===== config.mk =====
export PLATFORM = asap7
export DESIGN_NAME = resp_fifo
export DESIGN_NICKNAME = d
export VERILOG_FILES = /design/src/rtl/resp_fifo.sv
export SDC_FILE = /design/constraint.sdc
export NUM_CORES = 1
export LEC_CHECK = 0
export BUFFER_PORTS_ARGS = -buffer_cell BUFx2_ASAP7_75t_R
export CAP_MARGIN = 20
export CORE_UTILIZATION = 59
export CORNER = TC
export DETAILED_ROUTE_END_ITERATION = 12
export PLACE_DENSITY = 0.89
export SLEW_MARGIN = 10
export SYNTH_ARGS = -nofsm -noshare
export SYNTH_HDL_FRONTEND = slang
export SYNTH_SLANG_ARGS = --single-unit

===== constraint.sdc =====
# times in ps, capacitances in fF
create_clock -name clk -period 344 [get_ports clk]
set_input_delay 103.2 -clock clk [delete_from_list [all_inputs] [get_ports clk]]
set_output_delay 103.2 -clock clk [all_outputs]
set_load 5 [all_outputs]

===== src/rtl/resp_fifo.sv =====
// Expectation FIFO for the response checker.
//   clk, rst_n : clock and synchronous active-low reset (clears pointers)
//   push, push_data : write request (ignored while full)
//   pop, pop_data   : read request (ignored while empty), head-of-queue data
//   full, empty     : status, derived from the registered pointers only
// DEPTH must be a power of two, 2 or more.
module resp_fifo #(
  parameter int DW    = 9,
  parameter int DEPTH = 4
) (
  input  logic          clk,
  input  logic          rst_n,
  input  logic          push,
  input  logic [DW-1:0] push_data,
  input  logic          pop,
  output logic [DW-1:0] pop_data,
  output logic          full,
  output logic          empty
);

  localparam int AW = $clog2(DEPTH);

  // One extra pointer bit distinguishes full from empty when the indices match.
  logic [AW:0]   wr_ptr_q, wr_ptr_d;
  logic [AW:0]   rd_ptr_q, rd_ptr_d;
  logic [DW-1:0] mem_q [DEPTH];
  logic          do_push;
  logic          do_pop;

  assign full     = (wr_ptr_q[AW] != rd_ptr_q[AW]) && (wr_ptr_q[AW-1:0] == rd_ptr_q[AW-1:0]);
  assign empty    = (wr_ptr_q == rd_ptr_q);
  assign do_push  = push && !full;
  assign do_pop   = pop && !empty;
  assign pop_data = mem_q[rd_ptr_q[AW-1:0]];

  // Next-state pointers; they wrap naturally through the extra MSB.
  always_comb begin
    wr_ptr_d = wr_ptr_q;
    rd_ptr_d = rd_ptr_q;
    if (do_push) begin
      wr_ptr_d = wr_ptr_q + (AW+1)'(1);
    end else begin
      wr_ptr_d = wr_ptr_q;
    end
    if (do_pop) begin
      rd_ptr_d = rd_ptr_q + (AW+1)'(1);
    end else begin
      rd_ptr_d = rd_ptr_q;
    end
  end

  // Pointer registers.
  always_ff @(posedge clk) begin
    if (!rst_n) begin
      wr_ptr_q <= {(AW+1){1'b0}};
      rd_ptr_q <= {(AW+1){1'b0}};
    end else begin
      wr_ptr_q <= wr_ptr_d;
      rd_ptr_q <= rd_ptr_d;
    end
  end

  // Storage array; contents need no reset because the pointers gate visibility.
  always_ff @(posedge clk) begin
    if (do_push) begin
      mem_q[wr_ptr_q[AW-1:0]] <= push_data;
    end
  end

endmodule


==> results.py, run 1 <==
metrics = {
    "run_status": {
        "status": "finished, violations left",
        "failed_checks": "negative setup slack",
    },
    "pwr": {
        "power_leakage_nw": 29.8,
        "p_switching_w": 0.000200,
        "comb_power_share": 0.427,
        "power_frac_clock": 0.130,
        "cellPowerDensity_nw_per_um2": 17200,
        "p_int_w": 0.000412,
        "swShare": 0.327,
        "p_seq_frac": 0.443,
        "ir_worst_vdd_mv": 3.21,
    },
    "worst_setup_path": {
        "startpoint_type": "flip-flop",
        "crit_chain": "BUFx4 -> OA211x2 -> AO21x1 -> BUFx3",
        "cp-end-kind": "output pin",
        "required_ps": 241,
        "crit_cells": 4,
        "critPathKind": "flip-flop to output pin",
        "slowest_delay_ps": 64,
        "path_delay_family": "buffers and inverters",
        "cp.arrival_ps": 250,
        "cp_slowest_cell": "DFFHQNx1",
        "ff2ff_path_depth": 5,
        "critPathBufInv": 2,
        "cp_max_fo": 18,
    },
    "sta": {
        "finalClockSkew_ps": 6.63,
        "setup_viol": 9,
        "setup_tns_ps": -78.5,
        "finalHoldViolations": 0,
        "finalWorstSetupSlack_ps": -9.50,
        "worst_slew_pin_slew_ps": 88.2,
        "finalCritPeriodShare": 1.03,
        "rsz0062_at_grt": "yes",
        "relSlewSlack": 0.724,
        "report.final.slew_viol_count": 0,
        "period_needed_ps": 353,
        "fmax_mhz": 2830,
        "timing.hold.ws_ps": 52.1,
    },
    "synthesis": {
        "yosys_register_bits": 44,
        "yosys.area.top_type": "DFFHQNx1",
        "yosys-top-cells-area": "DFFHQNx1, OA21x2, NAND2x1",
        "syn_inst": 250,
        "synth_top_cell_area_share": 0.399,
        "yosysUniqueCellTypes": 25,
        "synth_nets": 263,
        "synth_seq_area_share": 0.399,
        "netlist_area_sq_um": 32.1,
        "yosysWarnings": 1,
        "syn_avg_cell_area_sq_um": 0.129,
    },
    "floorplan": {
        "initial_core_util": 0.600,
        "dieArea_sq_um": 88.0,
        "num_rows": 27,
        "die_h_um": 9.38,
        "core_area_sq_um": 53.5,
        "io_pins": 24,
        "die_w_um": 9.38,
    },
    "grt": {
        "grt_first_pass_wirelength_um": 888,
        "grt-ovfl-total": 0,
        "grt_max_degree": 37,
        "grt.total_usage": 0.0800,
        "grt_pass1_vias": 1990,
    },
    "clock_network": {
        "postCtsHoldBufs": 0,
        "cts_tree": "done",
        "clock_sinks": 44,
        "clock_path_buffers": 2,
        "clk_pin_slew_ps": 40,
        "clockRootBuffer": "BUFx2",
        "clk_latency_ps": 56,
        "cts_buffers": 5,
        "h-tree-depth": 2,
    },
    "placement": {
        "place_area_sq_um": 34.2,
        "io_buffers": 23,
        "dp_hpwl_um": 391,
        "place.gp.congestion": 0.508,
        "place_ws_ps": 50.0,
    },
    "detailed_routing": {
        "dr.pass1.iters": 4,
        "drc": 0,
        "m2_length_um": 218,
        "vias": 2205,
        "wl_um": 563,
        "wl_m4_um": 43,
        "vias_per_cell": 6.72,
        "drtAntennaViolNets": 0,
        "wl_per_cell_um": 1.72,
        "m3_length_um": 277,
        "drt_iter0_markers": 39,
    },
    "layout": {
        "area_delta_synth_final_pct": 10.9,
        "finalInstanceArea_sq_um": 35.7,
        "fin_util": 0.666,
        "final_cell_mix": "DFFHQNx1, INVx1, OA21x2",
        "final_nets": 286,
        "antennaDiodeCount": 0,
        "final_common_cell": "DFFHQNx1",
        "drive_above_1_share": 0.416,
        "fillers": 273,
    },
    "hold_path": {
        "hold_depth": 1,
        "hold_class": "flip-flop to flip-flop",
    },
    "flow_run": {
        "max_cap_viol_count": 0,
    },
}
-- cell families after synthesis --
| group | share of synthesized area |
|---|---|
| DFF | 0.399 |
| xor gates and xnor gates | 0.0413 |
| and+or+nand+nor | 0.200 |
| AOI/OAI and AO/OA | 0.248 |
| buffers and inverters | 0.111 |
-- final timing paths --
kind	startpoint	end	slack, ps
max	flip-flop	pop_data[4]	-9
min	mem_q[2][4]	mem_q[2][4]	52
min reg2reg	mem_q[2][4]	mem_q[2][4]	52
max reg2reg	rd_ptr_q[1]	mem_q[3][8]	60
-- stage by stage --
stage | std cells | total power, W
finish | 328 | 0.000612
global route | 328 | 0.000629
CTS | 326 | 0.000609
detailed placement | 315 | 0.000526
global placement | 315 | 0.000522
floorplan | 250 | 0.000490
-- state kept, by name, summed over array words and instances, names as in the netlist, named ones only --
register,cells
mem_q,36
wr_ptr_q,3
rd_ptr_q,3
-- per-layer routing --
layer	up-vias	global-route usage	part of all wire
M3	117	0.158	0.49
M7	-	0	0
M6	0	0	0
M4	23	0.0188	0.076
M1	886	-	-
M5	0	0.0383	0.043
M2	1179	0.175	0.39
-- final cells by class --
type	instances	area, sq um	area share
Clock inverter	1	0.0729	0.00204
Inverter	37	1.62	0.0454
Tap cell	54	1.57	0.0442
Timing Repair Buffer	36	3.09	0.0867
Multi-Input combinational cell	149	15.8	0.444
Sequential cell	44	12.8	0.360
Clock buffer	7	0.642	0.0180
-- power groups by stage --
stage,Clock (W),Combinational (W),Sequential (W)
2_1_floorplan,0,0.000214,0.000275
3_3_place_gp,0,0.000243,0.000279
3_5_place_dp,0,0.000246,0.000280
4_1_cts,0.0000799,0.000258,0.000271
5_1_grt,0.0000839,0.000272,0.000273
6_report,0.0000796,0.000261,0.000271
-- cells in the mapped netlist --
cell type	count
AND2x2	3
AND3x1	5
AND4x1	9
AO21x1	11
AO21x2	8
AO31x2	2
AOI21x1	1
BUFx2	10
BUFx3	4
BUFx6f	6
DFFHQNx1	44
INVx1	37
NAND2x1	27
NAND3x1	1
NOR2x1	1
OA211x2	10
OA21x2	37
OA31x2	2
OAI21x1	2
OR3x1	3
OR4x1	18
OR5x1	1
XNOR2x1	3
XNOR2x2	2
XOR2x2	3
-- what timing repair did --
action | 4_1_cts | 5_1_grt
resized for setup | 12 | 3
gates cloned | 0 | 1
setup buffers | 3 | 1
setup endpoints to repair | 10 | 10
Power figures use the tool's default switching activity.
==> run 2: changes to the inputs <==
--- a/config.mk
+++ b/config.mk
@@ -7,10 +7,10 @@
 export LEC_CHECK = 0
 export BUFFER_PORTS_ARGS = -buffer_cell BUFx2_ASAP7_75t_R
 export CAP_MARGIN = 20
-export CORE_UTILIZATION = 59
+export CORE_UTILIZATION = 45
 export CORNER = TC
 export DETAILED_ROUTE_END_ITERATION = 12
-export PLACE_DENSITY = 0.89
+export PLACE_DENSITY = 0.73
 export SLEW_MARGIN = 10
 export SYNTH_ARGS = -nofsm -noshare
 export SYNTH_HDL_FRONTEND = slang
==> run 2 against run 1 <==
Compared with the run above:
- the flow still finishes with violations (negative setup slack)
- worst hold slack gained 0.48 ps
- clock skew shrank 1.7 ps
- final cell count grew 1.8%
- fmax shrank 0.62%
- combinational power shrank 2%
- setup slack lost 2.2 ps
- register-to-register slack gained 3 ps
- via count shrank 2.8%
- global-route usage shrank 1.7 points
- sequential power is essentially flat
==> results.py, run 2 (synthesis gave the netlist of run 1 again) <==
metrics = {
    "run_status": {
        "status": "finished, violations left",
        "failed_checks": "negative setup slack",
    },
    "worst_setup_path": {
        "startpoint_type": "flip-flop",
        "crit_chain": "BUFx4 -> OA211x2 -> AO21x1 -> BUFx3",
        "ff2ff_path_depth": 5,
        "critPathKind": "flip-flop to output pin",
        "cp_slowest_cell": "DFFHQNx1",
        "required_ps": 241,
        "path_delay_family": "buffers and inverters",
        "cp-end-kind": "output pin",
        "cp_max_fo": 18,
        "crit_cells": 4,
        "slowest_delay_ps": 66,
        "cp.arrival_ps": 253,
        "critPathBufInv": 2,
    },
    "detailed_routing": {
        "vias_per_cell": 6.42,
        "wl_m4_um": 37,
        "vias": 2144,
        "wl_um": 548,
        "dr.pass1.iters": 3,
        "wl_per_cell_um": 1.64,
        "m3_length_um": 264,
        "m2_length_um": 224,
        "drtAntennaViolNets": 0,
        "top_layer_used": "M5",
        "drc": 0,
        "drt_iter0_markers": 89,
    },
    "layout": {
        "fillers": 357,
        "final_nets": 285,
        "drive_above_1_share": 0.412,
        "final_cell_mix": "DFFHQNx1, INVx1, OA21x2",
        "area_delta_synth_final_pct": 12.2,
        "largest_reg_flops": 36,
        "fin_util": 0.512,
        "final_common_cell": "DFFHQNx1",
        "antennaDiodeCount": 0,
    },
    "sta": {
        "worst_slew_pin_slew_ps": 92.3,
        "finalCritPeriodShare": 1.03,
        "rsz0062_at_grt": "yes",
        "finalHoldViolations": 0,
        "fmax_mhz": 2810,
        "finalWorstSetupSlack_ps": -11.7,
        "relSlewSlack": 0.712,
        "finalClockSkew_ps": 4.89,
        "setup_viol": 9,
        "report.final.slew_viol_count": 0,
        "period_needed_ps": 356,
        "setup_tns_ps": -97.8,
    },
    "floorplan": {
        "num_rows": 31,
        "die_w_um": 10.5,
        "core_area_sq_um": 70.5,
        "dieArea_sq_um": 109,
        "io_pins": 24,
        "initial_core_util": 0.456,
        "die_h_um": 10.5,
    },
    "grt": {
        "grt_first_pass_wirelength_um": 900,
        "grt.total_usage": 0.0629,
        "grt_pass1_vias": 1955,
        "grt-ovfl-total": 0,
        "grt_max_degree": 37,
    },
    "clock_network": {
        "h-tree-depth": 2,
        "clock_path_buffers": 2,
        "postCtsHoldBufs": 0,
        "clk_latency_ps": 54,
        "cts_buffers": 5,
        "clockRootBuffer": "BUFx2",
        "clock_sinks": 44,
        "cts_tree": "done",
        "clk_pin_slew_ps": 42,
    },
    "pwr": {
        "cellPowerDensity_nw_per_um2": 17500,
        "power_leakage_nw": 30.3,
        "ir_worst_vdd_mv": 3.72,
    },
    "placement": {
        "io_buffers": 23,
        "dp_hpwl_um": 379,
        "place.gp.congestion": 0.522,
    },
    "hold_path": {
        "hold_depth": 1,
        "hold_class": "flip-flop to flip-flop",
    },
    "flow_run": {
        "max_cap_viol_count": 0,
    },
}
run 2: cell count changes in the layout (fill, tap and decap cells not counted):
cell | previous run | this run
BUFx3 | 21 | 19
INVx3 | 1 | 0
BUFx24 | 0 | 1
run 2: timing repair:
item | 4_1_cts | 5_1_grt
pin swaps | 0 | 1
endpoints found under the setup margin | 10 | 11
gates cloned | 0 | 1
resized for setup | 12 | 2
setup buffers | 2 | 2
run 2: worst paths after layout:
| check | start | endpoint | slack, ps |
|---|---|---|---|
| worst min-delay path | mem_q[2][4] | mem_q[2][4] | 53 |
| worst min register to register | mem_q[2][4] | mem_q[2][4] | 53 |
| worst max register to register | rd_ptr_q[0] | mem_q[3][1] | 63 |
| worst max-delay path | flip-flop | pop_data[4] | -12 |
run 2: area by class of cell:
type / count / area (sq um) / share of cell area
inverters: 37 / 1.62 / 0.0448
multi-input cells: 149 / 15.8 / 0.438
flip-flops and latches: 44 / 12.8 / 0.356
clock buffers: 7 / 1.01 / 0.0279
well taps: 62 / 1.81 / 0.0501
repair buffers: 35 / 2.99 / 0.0828
run 2: layer usage:
layer / GRT usage / vias to the layer above
M1: - / 883
M2: 0.143 / 1142
M3: 0.123 / 95
M4: 0.0154 / 24
M5: 0.0260 / 0
M6: 0 / 0
M7: 0 / -
run 2: stage by stage:
stage / cells / power, W / setup WS [ps] / area [sq um] / hold slack [ps]
2_1_floorplan: 250 / 0.000490 / 33.4 / 32.1 / 52.5
3_3_place_gp: 322 / 0.000522 / 52.4 / 34.4 / 53.7
3_5_place_dp: 322 / 0.000523 / 50.5 / 34.4 / 54.1
4_1_cts: 331 / 0.000632 / -8.85 / 35.7 / 52.6
5_1_grt: 334 / 0.000652 / -21.0 / 36.1 / 55.1
6_report: 334 / 0.000632 / -11.7 / 36.1 / 52.6
run 2: worst register-to-register path, stage delays in order, from the launching register on:
cell and delay, ps:
DFFHQNx1 67, BUFx3 29, XOR2x2 37, OA31x2 39, AND3x1 61, OA21x2 37
run 2: power by group:
part / switching, W / internal, W / total [W]
sequential: 0.0000281 / 0.000243 / 0.000271
clock: 0.0000486 / 0.0000558 / 0.000104
combinational: 0.000120 / 0.000137 / 0.000257
total: 0.000197 / 0.000435 / 0.000632
==> run 3: changes to the inputs <==
--- a/config.mk
+++ b/config.mk
@@ -7,10 +7,10 @@
 export LEC_CHECK = 0
 export BUFFER_PORTS_ARGS = -buffer_cell BUFx2_ASAP7_75t_R
 export CAP_MARGIN = 20
-export CORE_UTILIZATION = 45
+export CORE_UTILIZATION = 35
 export CORNER = TC
 export DETAILED_ROUTE_END_ITERATION = 12
-export PLACE_DENSITY = 0.73
+export PLACE_DENSITY = 0.62
 export SLEW_MARGIN = 10
 export SYNTH_ARGS = -nofsm -noshare
 export SYNTH_HDL_FRONTEND = slang
==> run 3 against run 2 <==
Compared with the run above:
- the flow still finishes with violations (negative setup slack)
- setup slack got worse by 0.72 ps
- combinational power about the same
- first-iteration DRC count decreased by 6.7%
- critical path depth unchanged
- global-route usage decreased by 0.92 points
- non-clock buffer count increased by 3
==> results.py, run 3 (synthesis gave the netlist of run 1 again) <==
metrics = {
    "sta": {
        "period_needed_ps": 356,
        "finalWorstSetupSlack_ps": -12.4,
        "finalHoldViolations": 0,
        "report.final.slew_viol_count": 0,
        "rsz0062_at_grt": "yes",
        "worst_slew_pin_slew_ps": 88.8,
        "finalCritPeriodShare": 1.04,
        "finalClockSkew_ps": 4.03,
        "fmax_mhz": 2810,
        "setup_viol": 9,
        "relSlewSlack": 0.722,
    },
    "grt": {
        "grt_max_degree": 37,
        "grt.total_usage": 0.0537,
        "grt_pass1_vias": 1946,
        "grt-ovfl-total": 0,
        "grt_first_pass_wirelength_um": 928,
    },
    "placement": {
        "place_ws_ps": 49.5,
        "dp_cells": 330,
        "place.gp.congestion": 0.538,
        "dp_hpwl_um": 407,
        "io_buffers": 23,
    },
    "worst_setup_path": {
        "cp-end-kind": "output pin",
        "ff2ff_path_depth": 5,
        "endpoint": "pop_data[6]",
        "required_ps": 241,
        "startpoint_type": "flip-flop",
        "ff2ff_setup_slack_ps": 66,
        "critPathKind": "flip-flop to output pin",
        "r2r-start": "wr_ptr_q[0]",
        "cp_max_fo": 9,
        "cp.arrival_ps": 253,
        "r2r_end": "mem_q[3][4]",
    },
    "detailed_routing": {
        "drtAntennaViolNets": 0,
        "wl_um": 613,
        "drc": 0,
        "vias_per_cell": 6.29,
        "vias": 2176,
        "dr.pass1.iters": 3,
        "drt_iter0_markers": 83,
        "wl_per_cell_um": 1.77,
    },
    "floorplan": {
        "die_h_um": 11.6,
        "initial_core_util": 0.356,
        "die_w_um": 11.6,
        "io_pins": 24,
        "dieArea_sq_um": 134,
        "num_rows": 35,
        "core_area_sq_um": 90.3,
    },
    "layout": {
        "final_cell_mix": "DFFHQNx1, INVx1, OA21x2",
        "final_common_cell": "DFFHQNx1",
        "area_delta_synth_final_pct": 12.8,
        "drive_above_1_share": 0.420,
        "largest_reg_flops": 36,
        "final_nets": 288,
        "finalNonFillerCells": 346,
        "antennaDiodeCount": 0,
    },
    "run_status": {
        "status": "finished, violations left",
        "failed_checks": "negative setup slack",
    },
    "flow_run": {
        "max_cap_viol_count": 0,
    },
    "hold_path": {
        "hold_depth": 1,
        "hold_class": "flip-flop to flip-flop",
        "min_from": "mem_q[2][4]",
    },
    "clock_network": {
        "clk_latency_ps": 54,
        "h-tree-depth": 2,
        "cts_tree": "done",
        "clock_path_buffers": 2,
        "clockRootBuffer": "BUFx2",
        "cts_buffers": 5,
        "clk_pin_slew_ps": 38,
        "clock_sinks": 44,
    },
    "pwr": {
        "power_leakage_nw": 30.4,
        "cellPowerDensity_nw_per_um2": 16700,
        "ir_worst_vdd_mv": 3.42,
    },
}
-- run 3: final cells by class --
type	instances	area [sq um]
inverter	37	1.62
fill	453	54.1
timing repair buffer	38	3.35
sequential	44	12.9
multi-input combinational	149	15.8
tap	70	2.04
clock buffer	8	0.627
-- run 3: per-stage QoR --
step	power (W)	setup TNS, ps	instance area, sq um	util	hold WS, ps
CTS	0.000602	-66.1	35.7	0.395	53.4
detailed placement	0.000525	0	34.6	0.383	54.6
floorplan	0.000490	0	32.1	-	52.5
finish	0.000604	-96.5	36.3	0.401	53.8
global placement	0.000525	0	34.6	0.383	54.6
global route	0.000623	-179	36.3	0.401	56.7
-- run 3: worst min path at each step --
| stage | endpoint | slack (ps) |
|---|---|---|
| after global routing | mem_q[2][4] | 57 |
| after CTS | mem_q[2][4] | 53 |
| final | mem_q[2][4] | 54 |
| after floorplan | mem_q[2][4] | 53 |
| after detailed placement | mem_q[2][4] | 55 |
| after global placement | mem_q[2][4] | 55 |
-- run 3: repair_timing --
action	4_1_cts	5_1_grt
hold buffers	0	0
gates cloned	0	3
resized for setup	12	7
setup endpoints to repair	10	11
setup buffers	3	2
hold endpoints to repair	0	0
-- run 3: where the power goes --
group          internal (W)  leakage, nW  switching (W)  total (W)
registers          0.000243         10.1      0.0000287   0.000271
logic              0.000138         19.7       0.000122   0.000260
clock network     0.0000258        0.614      0.0000469  0.0000727
total              0.000406         30.4       0.000198   0.000604
-- run 3: worst max-delay path: stages (launching register included) --
cell and delay (ps):
DFFHQNx2 80, BUFx4f 35, OA211x2 35, AO21x1 24, BUFx3 24
-- run 3: layer usage --
metal,wire (um),up-vias,global-route usage
M1,-,889,-
M2,254,1177,0.124
M3,300,88,0.105
M4,39,22,0.0137
M5,20,0,0.0191
M6,0,0,0
M7,0,-,0
